===== config.mk =====
export PLATFORM = asap7
export DESIGN_NAME = status_flags
export DESIGN_NICKNAME = d
export VERILOG_FILES = /design/src/rtl/status_flags.sv
export SDC_FILE = /design/constraint.sdc
export NUM_CORES = 1
export LEC_CHECK = 0
export BUFFER_PORTS_ARGS = -buffer_cell BUFx4_ASAP7_75t_R
export CAP_MARGIN = 20
export CORE_MARGIN = 2.5
export CORE_UTILIZATION = 44
export CORNER = BC
export DETAILED_ROUTE_END_ITERATION = 16
export HOLD_SLACK_MARGIN = 3.0
export PLACE_DENSITY_LB_ADDON = 0.08
export SETUP_SLACK_MARGIN = 5.0
export SLEW_MARGIN = 10
export SYNTH_ARGS = -nofsm -noshare
export SYNTH_HDL_FRONTEND = slang
export SYNTH_SLANG_ARGS = --single-unit

===== constraint.sdc =====
# times in ps, capacitances in fF
create_clock -name clk -period 110 [get_ports clk]
set_input_delay 0 -clock clk [delete_from_list [all_inputs] [get_ports clk]]
set_output_delay 0 -clock clk [all_outputs]
set_load 2 [all_outputs]

===== src/rtl/status_flags.sv =====
// Processor status register (N,V,D,I,Z,C) with ALU/bus update ops, delayed IRQ
// mask, edge-detected NMI latch and branch condition evaluation.
module status_flags (
    input  logic       clk,
    input  logic       reset_n,
    input  logic       alu_n,
    input  logic       alu_v,
    input  logic       alu_z,
    input  logic       alu_c,
    input  logic [2:0] flag_op,
    input  logic [2:0] bit_sel,
    input  logic       bit_val,
    input  logic [7:0] data_in,
    input  logic       rti,
    input  logic       push_brk,
    input  logic       poll,
    input  logic       nmi_n,
    input  logic       nmi_ack,
    input  logic [1:0] br_sel,
    input  logic       br_val,
    output logic [7:0] p_push,
    output logic       carry_out,
    output logic       overflow_out,
    output logic       irq_mask,
    output logic       nmi_pending,
    output logic       br_taken
);

    localparam logic [2:0] OP_HOLD = 3'd0;
    localparam logic [2:0] OP_NZ   = 3'd1;
    localparam logic [2:0] OP_NZC  = 3'd2;
    localparam logic [2:0] OP_NZCV = 3'd3;
    localparam logic [2:0] OP_BIT  = 3'd4;
    localparam logic [2:0] OP_LOAD = 3'd5;
    localparam logic [2:0] OP_INT  = 3'd6;
    localparam logic [2:0] OP_SETC = 3'd7;

    logic r_n, r_v, r_d, r_i, r_z, r_c;
    logic r_irq_mask;
    logic r_nmi_s1, r_nmi_s2, r_nmi_prev, r_nmi_pending;

    logic w_n_nxt, w_v_nxt, w_d_nxt, w_i_nxt, w_z_nxt, w_c_nxt;
    logic w_nmi_fall;
    logic w_rti_load;
    logic w_unused;

    // data_in[5:4] (B and the constant bit) are never loaded into P
    assign w_unused = ^data_in[5:4];

    always_comb begin
        w_n_nxt = r_n;
        w_v_nxt = r_v;
        w_d_nxt = r_d;
        w_i_nxt = r_i;
        w_z_nxt = r_z;
        w_c_nxt = r_c;
        case (flag_op)
            OP_HOLD: ;
            OP_NZ: begin
                w_n_nxt = alu_n;
                w_z_nxt = alu_z;
            end
            OP_NZC: begin
                w_n_nxt = alu_n;
                w_z_nxt = alu_z;
                w_c_nxt = alu_c;
            end
            OP_NZCV: begin
                w_n_nxt = alu_n;
                w_z_nxt = alu_z;
                w_c_nxt = alu_c;
                w_v_nxt = alu_v;
            end
            OP_BIT: begin
                w_n_nxt = data_in[7];
                w_v_nxt = data_in[6];
                w_z_nxt = alu_z;
            end
            OP_LOAD: begin
                w_n_nxt = data_in[7];
                w_v_nxt = data_in[6];
                w_d_nxt = data_in[3];
                w_i_nxt = data_in[2];
                w_z_nxt = data_in[1];
                w_c_nxt = data_in[0];
            end
            OP_INT: w_i_nxt = 1'b1;
            OP_SETC: begin
                case (bit_sel)
                    3'd0:    w_c_nxt = bit_val;
                    3'd1:    w_z_nxt = bit_val;
                    3'd2:    w_i_nxt = bit_val;
                    3'd3:    w_d_nxt = bit_val;
                    3'd6:    w_v_nxt = bit_val;
                    3'd7:    w_n_nxt = bit_val;
                    default: ;
                endcase
            end
            default: ;
        endcase
    end

    assign w_rti_load = (flag_op == OP_LOAD) && rti;
    assign w_nmi_fall = r_nmi_prev & ~r_nmi_s2;

    always_ff @(posedge clk or negedge reset_n) begin
        if (!reset_n) begin
            r_n <= 1'b0;
            r_v <= 1'b0;
            r_d <= 1'b0;
            r_i <= 1'b1;
            r_z <= 1'b0;
            r_c <= 1'b0;
        end else begin
            r_n <= w_n_nxt;
            r_v <= w_v_nxt;
            r_d <= w_d_nxt;
            r_i <= w_i_nxt;
            r_z <= w_z_nxt;
            r_c <= w_c_nxt;
        end
    end

    // Poll samples the pre-update I, so mask changes lag one instruction
    always_ff @(posedge clk or negedge reset_n) begin
        if (!reset_n) begin
            r_irq_mask <= 1'b1;
        end else if (w_rti_load) begin
            r_irq_mask <= data_in[2];
        end else if (poll) begin
            r_irq_mask <= r_i;
        end
    end

    always_ff @(posedge clk or negedge reset_n) begin
        if (!reset_n) begin
            r_nmi_s1      <= 1'b1;
            r_nmi_s2      <= 1'b1;
            r_nmi_prev    <= 1'b1;
            r_nmi_pending <= 1'b0;
        end else begin
            r_nmi_s1   <= nmi_n;
            r_nmi_s2   <= r_nmi_s1;
            r_nmi_prev <= r_nmi_s2;
            if (w_nmi_fall) begin
                r_nmi_pending <= 1'b1;
            end else if (nmi_ack) begin
                r_nmi_pending <= 1'b0;
            end
        end
    end

    assign p_push       = {r_n, r_v, 1'b1, push_brk, r_d, r_i, r_z, r_c};
    assign carry_out    = r_c;
    assign overflow_out = r_v;
    assign irq_mask     = r_irq_mask;
    assign nmi_pending  = r_nmi_pending;

    always_comb begin
        case (br_sel)
            2'd0:    br_taken = (r_n == br_val);
            2'd1:    br_taken = (r_v == br_val);
            2'd2:    br_taken = (r_c == br_val);
            default: br_taken = (r_z == br_val);
        endcase
    end

endmodule

* Yosys cells after proc, flatten, opt, wreduce, memory -nomap -nowiden
Cells that the tools add are included.
W data, S select, Z words.
** Word-level totals
- Bits in registers :: 11
- Bits in latches :: 0
- RAM bits :: 0
- Memory bits (read-only) :: 0
- Input port bits :: 29
- Output and inout bits :: 13
- Word-level logic and storage cells :: 75
- Memories :: 0
** Cells by class
- $add $sub $neg :: 0
- Multipliers :: 0
- Div/mod/pow operators :: 0
- Magnitude comparators :: 0
- Equal/unequal tests :: 24
- Shifts and indexed selects :: 0
- Mux-type cells :: 17
- Bitwise gates (word level) :: 2
- Reduce and logical (&&, ||, !) cells :: 21
** Operators by type and width (number)
- $eq A3 B3 Y1 const B :: 6
- $pmux W1 S3 :: 6
- $reduce_bool A3 Y1 :: 5
- $eq A3 B2 Y1 const B :: 4
- $reduce_and A2 Y1 :: 6
- $mux W1 :: 10
- $ne A2 B1 Y1 const B :: 5
- $eq A3 B1 Y1 const B :: 2
- $reduce_bool A2 Y1 :: 3
- $eq A1 B1 Y1 :: 4
- $reduce_or A2 Y1 :: 2
- $reduce_or A4 Y1 :: 1
- $logic_not A3 Y1 :: 1
- $reduce_or A3 Y1 :: 1
- $eq A2 B1 Y1 const B :: 1
- $eq A2 B2 Y1 const B :: 1
- $logic_not A2 Y1 :: 1
- $ne A2 B2 Y1 const B :: 1
- $pmux W1 S2 :: 1
- $and A1 B1 Y1 :: 1
- $logic_and A1 B1 Y1 :: 1
- $not A1 Y1 :: 1

* Longest topological paths before layout
Gate-level depths: netlist (run 1).
- Depth in word-level cells :: 4
- Gate-level depth with buffers :: 6
- Gate-level depth less buffers :: 4

* Least setup slack after synthesis (run 1)
OpenSTA, ideal clock, no wires.
- Kind :: register to output
- Start point :: register r_n
- End point :: output br_taken
- Arrival time :: 110.6 ps
- Slack :: -0.6 ps
- Stages on the path, launching flop included :: 5
- Buffers on the path :: 0
- Cells stage by stage :: DFFASRHQNx1 > INVx1 > OA211x2 > AO21x1 > XNOR2x2
** On the way
- Cells in the longest elaborated chain, start to end :: 2
** RTL lines
- start: declaration :: line 38 : logic r_n, r_v, r_d, r_i, r_z, r_c;
- start signal: assignment :: line 115 : r_n <= w_n_nxt;
- $eq A1 B1 Y1 :: line 161 : 2'd0: br_taken = (r_n == br_val);
- $pmux W1 S3 :: line 160 : case (br_sel)
- end: declaration :: line 26 : output logic br_taken
No other way between the ends.

* Worst setup path in the final report (run 1)
- Start point :: register r_v (netlist: overflow_out)
- End point :: output br_taken
** On the way
- Cells in the longest elaborated chain, start to end :: 2
** RTL lines
- start: declaration :: line 38
- start signal: assignment :: line 116 : r_v <= w_v_nxt;
- $eq A1 B1 Y1 :: line 162 : 2'd1: br_taken = (r_v == br_val);
- $pmux W1 S3 :: line 160
No other way between the ends.

==> qor.yml, run 1 <==
setup_path:
  path_cells: "NAND2x1 > OA211x2 > AO21x1 > XNOR2x2 > BUFx6f"
  worstSetupPathType: "reg -> out"
  cp.required_ps: 110
  cp-end-kind: "output pin"
  slowest_stage: "DFFASRHQNx1"
  critPathMaxStageDelay_ps: 45
  cp.arrival_ps: 158
  cp_max_fo: 2
  start_kind: "flip-flop"
timing:
  hold_viol_final: 0
  finalCritPeriodShare_pct: 144
  setup_viol: 7
  min_period_ps: 158
  setup_ws_ps: -48.2
  slew-limit-headroom_pct: 87.1
  fin_skew_ps: 0.317
  max_freq_mhz: 6320
  maxSlewViolCount: 0
  grt_setup_unrepaired: "true"
  worst_pin_slew_ps: 41.4
routing:
  vias_per_cell: 5.41
  ant_nets: 0
  wl_m3_um: 175
  avgRoutedWirePerCell_um: 1.60
  wirelength_m2_um: 109
  first_pass_iters: 4
  m4_length_um: 38
  routed_wl_um: 355
  drt_iter0_drc: 30
  drc: 0
  vias: 1200
synth:
  yosys_warnings: 1
  ys_ff_latch: 11
  yosysSeqAreaShare_pct: 31.4
  synth_cell_types: 31
  ys.flop_type: "DFFASRHQNx1"
  syn_area_per_cell_um2: 0.121
  synthAdderAreaFrac_pct: 0.987
  yosys.area.top_type: "DFFASRHQNx1"
  synth_comb_area_leader: "simple AND/OR/NAND/NOR gates"
  yosys.area_share.simple_pct: 26.8
  synth_top_area_share_pct: 31.4
  syn_inst: 110
  synthTopCellsByArea: "DFFASRHQNx1, AO21x1, INVx1, NAND2x1, NOR2x1"
  async_reset_ff_share_pct: 100
  synth_area_um2: 13.3
  synth_xor_area_share_pct: 1.21
  synth_compound_area_share_pct: 24.2
layout:
  layout.nets: 214
  num_antenna_cells: 0
  syn2layout_area_growth_pct: 59.0
  layout_common_cells: "BUFx4, BUFx3, BUFx2"
  final_common_cell: "BUFx4"
  drive_gt1_share_pct: 54.3
hold_path:
  holdCritPathClass: "in -> reg"
floorplanning:
  die_area_um2: 110
  num_rows: 19
  die_w_um: 10.5
  die_y_um: 10.5
  pin_count: 42
  core-area_um2: 28.0
  start_util_pct: 47.5
power_and_ir_drop:
  ir_drop_v: 0.0184
  power_switching_mw: 0.184
  seqPwrFrac_pct: 26.4
  p_int_mw: 0.427
  clkPwrFrac_pct: 24.9
  p_sw_share_pct: 30.1
  p_total_mw: 0.611
  pwr-share-comb_pct: 48.7
  p_per_area_mw_per_mm2: 28900
  leakage_nw: 12.4
clock_tree:
  clkSlewWorstSetupHoldPaths_ps: 18
  cts_max_level: 1
  cts-buffers-inserted: 3
  cts_tree: "done"
  clock_tree.root_cell: "BUFx2"
  clk_latency_ps: 30
  cts.sink_count: 11
  clk_path_buf_depth: 2
global_route:
  grt.total_usage_pct: 4.02
  grt_pass1_wl_um: 571
  grt_overflow: 0
  grt_max_degree: 14
  first_global_vias: 1231
outcome:
  violations: "negative setup slack"
  status: "finished with violations"
placement:
  post-place-ws_ps: -19.0
  post-dp-hpwl_um: 289
  gp_congestion: 0.489
  io_buffers: 36
flow_run:
  drv_cap: 0
flip-flops by register name, indices dropped and copies added, names as in the netlist:
name and count:
r_i 1, r_nmi_prev 1, irq_mask 1, carry_out 1, r_z 1, overflow_out 1
r_nmi_s1 1, r_d 1, nmi_pending 1, r_nmi_s2 1, r_n 1
cell families after synthesis:
logic type                 count (synthesis)
AOI/OAI and AO/OA                         29
other                                      1
and+or+nand+nor                           37
buffers and inverters                     30
adders and majority gates                  1
DFF                                       11
xor gates and xnor gates                   1
layout make-up:
class | instances | area, um2
clock buffer | 4 | 0.452
fill | 163 | 6.84
inverter | 17 | 0.831
multi-input combinational | 68 | 7.07
sequential | 11 | 4.17
tap | 38 | 1.11
tie | 12 | 0.525
timing repair buffer | 72 | 6.98
critical path: cells and delay by family, from the launching register on:
family,cells,cell delay (ps)
xor+xnor,1,22
flops,1,45
buf+inv,1,12
compound gates,2,43
simple gates,1,7
through the flow:
stage	area, um2	std cells	util, %	hold slack (ps)	setup TNS [ps]
6_report	21.1	222	75.6	7.68	-59.6
5_1_grt	21.1	222	75.6	7.23	-85.9
4_1_cts	20.9	221	74.8	6.24	-62.2
3_5_place_dp	18.8	199	67.2	0.392	-49.8
3_3_place_gp	18.8	199	67.2	0.392	-46.0
2_1_floorplan	13.8	121	-	-25.8	-0.599
synthesized netlist by cell type (2+ instances only):
cell type and instances:
OA21x2 3, OA211x2 5, BUFx6f 3, NOR2x1 7
AO21x1 13, AND4x1 2, AND3x1 2, NAND2x1 8
OR2x2 2, OR4x1 3, BUFx2 8, AOI21x1 2
DFFASRHQNx1 11, INVx1 16, BUFx4f 2, AND2x2 5
OR3x1 4
power groups by stage:
| stage | Sequential, mW | Clock [mW] | Combinational (mW) |
|---|---|---|---|
| floorplan | 0.166 | 0 | 0.148 |
| global placement | 0.165 | 0 | 0.247 |
| detailed placement | 0.165 | 0 | 0.248 |
| CTS | 0.161 | 0.153 | 0.292 |
| global route | 0.163 | 0.158 | 0.311 |
| finish | 0.162 | 0.152 | 0.297 |
worst paths after layout:
check / startpoint / end / slack [ps] / cells past startpoint
max in group asynchronous: reset_n / r_nmi_s2 / 74 / 4
min in group asynchronous: reset_n / r_d / 8 / 4
hold / removal: flag_op[0] / r_d / 8 / 4
setup reg to reg: r_z / r_z / -2 / 4
setup / recovery: overflow_out / br_taken / -48 / 5
hold reg to reg: r_nmi_s1 / r_nmi_s2 / 33 / 1
layer usage:
| layer | up-vias | part of all wire, % | global-route usage (%) |
|---|---|---|---|
| M1 | 495 | - | - |
| M6 | 0 | 0 | 0 |
| M4 | 21 | 11 | 2.18 |
| M7 | - | 0 | 0 |
| M3 | 57 | 49 | 8.28 |
| M5 | 0 | 9.0 | 2.50 |
| M2 | 627 | 31 | 6.71 |
what timing repair did:
action / in CTS / in global routing
gates resized for setup: 16 / 6
endpoints found under the hold margin: 15 / 0
hold buffers: 14 / 0
setup buffers: 4 / 1
pin swaps: 4 / 3
endpoints found under the setup margin: 9 / 12
Note: power is estimated with default switching activity, not from simulation.
==> inputs of run 2 (changes only) <==
- SETUP_SLACK_MARGIN: 5.0 -> default
==> run 2 against run 1 <==
  * The flow still finishes with violations (negative setup slack)
  * Setup slack worse by 0.14 ps
  * Die area unchanged
  * Sequential cell count unchanged
  * Global-route usage down 0.094 points
  * Largest cell class unchanged
==> qor.yml, run 2 (synthesis gave the netlist of run 1 again) <==
outcome:
  status: "finished with violations"
  violations: "negative setup slack"
setup_path:
  worstSetupPathType: "reg -> out"
  crit_start: "overflow_out"
  cp-end-kind: "output pin"
  cp.required_ps: 110
  reg2reg_from: "carry_out"
  start_kind: "flip-flop"
  cp_max_fo: 2
  cp.arrival_ps: 158
layout:
  final_common_cell: "BUFx4"
  final_util_pct: 74.4
  num_antenna_cells: 0
  syn2layout_area_growth_pct: 56.5
  layout.nets: 212
  fill_cells: 164
  drive_gt1_share_pct: 53.3
  layout_common_cells: "BUFx4, BUFx3, BUFx2"
timing:
  worst_pin_slew_ps: 41.2
  setup_ws_ps: -48.4
  max_freq_mhz: 6310
  grt_setup_unrepaired: "true"
  tns_ps: -58.4
  maxSlewViolCount: 0
  fin_skew_ps: 0.325
  slew-limit-headroom_pct: 87.1
  hold_slack_ps: 7.33
  hold_viol_final: 0
  finalCritPeriodShare_pct: 144
  min_period_ps: 158
  setup_viol: 6
global_route:
  first_global_vias: 1203
  grt_overflow: 0
  grt_max_degree: 14
  grt_pass1_wl_um: 559
  grt.total_usage_pct: 3.93
power_and_ir_drop:
  leakage_nw: 12.1
  p_per_area_mw_per_mm2: 28800
  seqPwrFrac_pct: 26.9
  p_sw_share_pct: 29.9
  pwr-share-comb_pct: 47.7
  power_switching_mw: 0.179
  ir_drop_v: 0.0183
  p_int_mw: 0.420
  clkPwrFrac_pct: 25.4
floorplanning:
  num_rows: 19
  die_area_um2: 110
  pin_count: 42
  start_util_pct: 47.5
  die_w_um: 10.5
  core-area_um2: 28.0
  die_y_um: 10.5
placement:
  io_buffers: 36
  post-dp-hpwl_um: 289
  gp_congestion: 0.489
  post-place-ws_ps: -19.0
routing:
  drc: 0
  drt_iter0_drc: 21
  ant_nets: 0
  avgRoutedWirePerCell_um: 1.58
  first_pass_iters: 2
  vias: 1170
  routed_wl_um: 347
  vias_per_cell: 5.32
hold_path:
  hold_start: "flag_op[0]"
  holdCritPathClass: "in -> reg"
clock_tree:
  cts_max_level: 1
  cts-buffers-inserted: 3
  clk_latency_ps: 30
  clkSlewWorstSetupHoldPaths_ps: 19
  clk_path_buf_depth: 2
  clock_tree.root_cell: "BUFx2"
  cts.sink_count: 11
  cts_tree: "done"
flow_run:
  drv_cap: 0
[run 2: cell count changes in the layout (fill, tap and decap cells not counted)]
cell / before / now
BUFx4: 25 / 31
BUFx4f: 6 / 0
BUFx3: 21 / 20
BUFx6f: 6 / 5
INVx1: 13 / 14
INVx2: 2 / 1
[run 2: per-layer routing]
layer  routed length (um)  vias to the layer above  global-route usage, %
M6                      0                        0                      0
M5                     28                        0                   2.24
M3                    169                       54                   8.09
M4                     37                       21                   2.22
M2                    111                      604                   6.64
M7                      0                        -                      0
M1                      -                      491                      -
[run 2: what timing repair did]
item,CTS,global route
resized for setup,14,0
endpoints found under the hold margin,15,0
pin swaps,4,3
setup buffers,1,2
hold buffers,14,0
setup endpoints to repair,5,8
[run 2: area by class of cell]
cell class | instances | area, um2 | share of cell area (%)
Tap cell | 38 | 1.11 | 5.33
Inverter | 17 | 0.816 | 3.92
Timing Repair Buffer | 70 | 6.66 | 32.0
Clock buffer | 4 | 0.452 | 2.17
Tie cell | 12 | 0.525 | 2.52
Multi-Input combinational cell | 68 | 7.07 | 34.0
Sequential cell | 11 | 4.17 | 20.0
[run 2: power by group through the flow]
| stage | combinational (mW) | clock, mW | sequential (mW) |
|---|---|---|---|
| after floorplan | 0.148 | 0 | 0.166 |
| after global placement | 0.247 | 0 | 0.165 |
| after detailed placement | 0.248 | 0 | 0.165 |
| after CTS | 0.280 | 0.153 | 0.162 |
| after global routing | 0.299 | 0.158 | 0.162 |
| final | 0.286 | 0.152 | 0.161 |
[run 2: stage by stage]
step           cells  total power, mW  cell area (um2)
2_1_floorplan    121            0.314             13.8
3_3_place_gp     199            0.411             18.8
3_5_place_dp     199            0.413             18.8
4_1_cts          218            0.596             20.6
5_1_grt          220            0.619             20.8
6_report         220            0.599             20.8
[run 2: path summary, 6_finish.rpt]
| kind | cells after the start | endpoint | slack, ps |
|---|---|---|---|
| max | 5 | br_taken | -48 |
| min | 4 | r_d | 7 |
| max reg2reg | 4 | carry_out | -1 |
| min reg2reg | 1 | r_nmi_s2 | 33 |
| max in group asynchronous | 4 | r_nmi_s2 | 75 |
| min in group asynchronous | 4 | r_d | 8 |
[run 2: worst max-delay path, stage by stage, from the launching register on]
cell and delay, ps:
DFFASRHQNx1 45, NAND2x1 7, OA211x2 25, AO21x1 17
XNOR2x2 22, BUFx6f 12
==> inputs of run 3 (changes only) <==
- CORE_MARGIN: 2.5 -> default
==> run 3 against run 2 <==
  * The flow still finishes with violations (negative setup slack)
  * Sequential share of layout area is 0.48 points lower
  * Global-route usage is 2.9 points higher
  * Non-clock buffer count is 5 higher
  * Worst hold slack worse by 1.8 ps
  * Setup slack worse by 0.27 ps
==> qor.yml, run 3 (synthesis gave the netlist of run 1 again) <==
layout:
  final_util_pct: 72.4
  final_common_cell: "BUFx4"
  drive_gt1_share_pct: 54.5
  syn2layout_area_growth_pct: 60.3
  fill_cells: 175
  layout_common_cells: "BUFx4, BUFx3, BUFx2"
  layout.nets: 217
  num_antenna_cells: 0
global_route:
  grt_overflow: 0
  grt.total_usage_pct: 6.86
  grt_max_degree: 14
  first_global_vias: 1280
  grt_pass1_wl_um: 505
power_and_ir_drop:
  seqPwrFrac_pct: 26.5
  p_total_mw: 0.608
  power_switching_mw: 0.181
  p_per_area_mw_per_mm2: 28500
  pwr-share-comb_pct: 48.2
  ir_drop_v: 0.0151
  leakage_nw: 12.4
  clkPwrFrac_pct: 25.3
  p_sw_share_pct: 29.8
  p_int_mw: 0.427
timing:
  worst_pin_slew_ps: 40.9
  max_freq_mhz: 6300
  setup_ws_ps: -48.7
  fin_skew_ps: 2.51
  finalCritPeriodShare_pct: 144
  min_period_ps: 159
  grt_setup_unrepaired: "true"
  slew-limit-headroom_pct: 87.2
  hold_viol_final: 0
  setup_viol: 7
  hold_slack_ps: 5.52
  maxSlewViolCount: 0
placement:
  io_buffers: 36
  gp_congestion: 0.467
  post-dp-hpwl_um: 245
setup_path:
  ff2ff_path_depth: 4
  path_cells: "NAND2x1 > OA211x2 > AO21x1 > XNOR2x2 > BUFx6f"
  reg2reg_from: "carry_out"
  cp_num_cells: 5
  crit_start: "overflow_out"
  worstSetupPathType: "reg -> out"
  cp_max_fo: 2
  critPathMaxStageDelay_ps: 46
  critPathTopFamily: "flip-flops"
  start_kind: "flip-flop"
  slowest_stage: "DFFASRHQNx1"
  cp.buffers_inverters: 1
  cp-end-kind: "output pin"
  cp.required_ps: 110
  cp.arrival_ps: 159
routing:
  vias: 1176
  drc: 0
  routed_wl_um: 293
  ant_nets: 0
  vias_per_cell: 5.18
  drt_iter0_drc: 17
  first_pass_iters: 2
  avgRoutedWirePerCell_um: 1.29
outcome:
  violations: "negative setup slack"
  status: "finished with violations"
clock_tree:
  cts_tree: "done"
  clk_latency_ps: 31
  clock_tree.root_cell: "BUFx2"
  clkSlewWorstSetupHoldPaths_ps: 18
  cts.sink_count: 11
  cts_max_level: 1
  cts-buffers-inserted: 3
  clk_path_buf_depth: 2
floorplanning:
  core-area_um2: 29.5
  num_rows: 20
  die_w_um: 7.50
  pin_count: 42
  start_util_pct: 45.1
  die_area_um2: 56.2
  die_y_um: 7.50
hold_path:
  holdPathStages: 3
  holdCritPathClass: "in -> reg"
  hold_start: "alu_z"
flow_run:
  drv_cap: 0
==> run 3: layout make-up <==
class,count,area [um2],share of cell area (%)
timing repair buffer,75,7.12,33.4
multi-input combinational,68,7.07,33.2
sequential,11,4.17,19.6
tap,40,1.17,5.47
inverter,17,0.816,3.83
tie,12,0.525,2.46
clock buffer,4,0.452,2.12
==> run 3: final timing paths <==
kind,endpoint,slack (ps)
setup / recovery,br_taken,-49
hold / removal,r_z,6
setup reg to reg,carry_out,-0.7
hold reg to reg,r_nmi_s2,32
max in group asynchronous,irq_mask,74
min in group asynchronous,r_z,9
==> run 3: metrics by stage <==
stage                     std cells  setup WS (ps)  setup TNS (ps)  cell area (um2)
final                           227          -48.7           -62.0             21.3
after global routing            227          -52.5           -86.0             21.3
after CTS                       224          -48.7           -60.8             21.0
after detailed placement        203          -18.1           -53.2             19.0
after global placement          203          -16.7           -48.5             19.0
after floorplan                 121         -0.599          -0.599             13.8
==> run 3: power by group through the flow <==
| stage | clock, mW | combinational, mW | sequential, mW |
|---|---|---|---|
| after floorplan | 0 | 0.148 | 0.166 |
| after global routing | 0.158 | 0.305 | 0.162 |
| after detailed placement | 0 | 0.246 | 0.166 |
| after CTS | 0.154 | 0.285 | 0.162 |
| after global placement | 0 | 0.244 | 0.165 |
| final | 0.154 | 0.293 | 0.161 |
==> run 3: per-layer routing <==
metal | wire length, um | share of wire (%) | GRT usage (%)
M4 | 21 | 7.2 | 2.47
M2 | 96 | 33 | 12.2
M3 | 153 | 52 | 14.7
M6 | 0 | 0 | 0
M7 | 0 | 0 | 0
M5 | 21 | 7.2 | 4.00
==> run 3: timing repair <==
item                                    in CTS  in global routing
hold buffers                                14                  0
pin swaps                                    4                  4
endpoints found under the setup margin       5                 10
hold endpoints to repair                    15                  0
setup buffers                                4                  3
gates resized for setup                     14                  1
==> run 3: worst reg2reg max path, stage by stage, from the launching register on <==
cell and delay (ps):
DFFASRHQNx1 45, BUFx3 19, BUFx3 13, NAND2x1 8, AND2x4 14
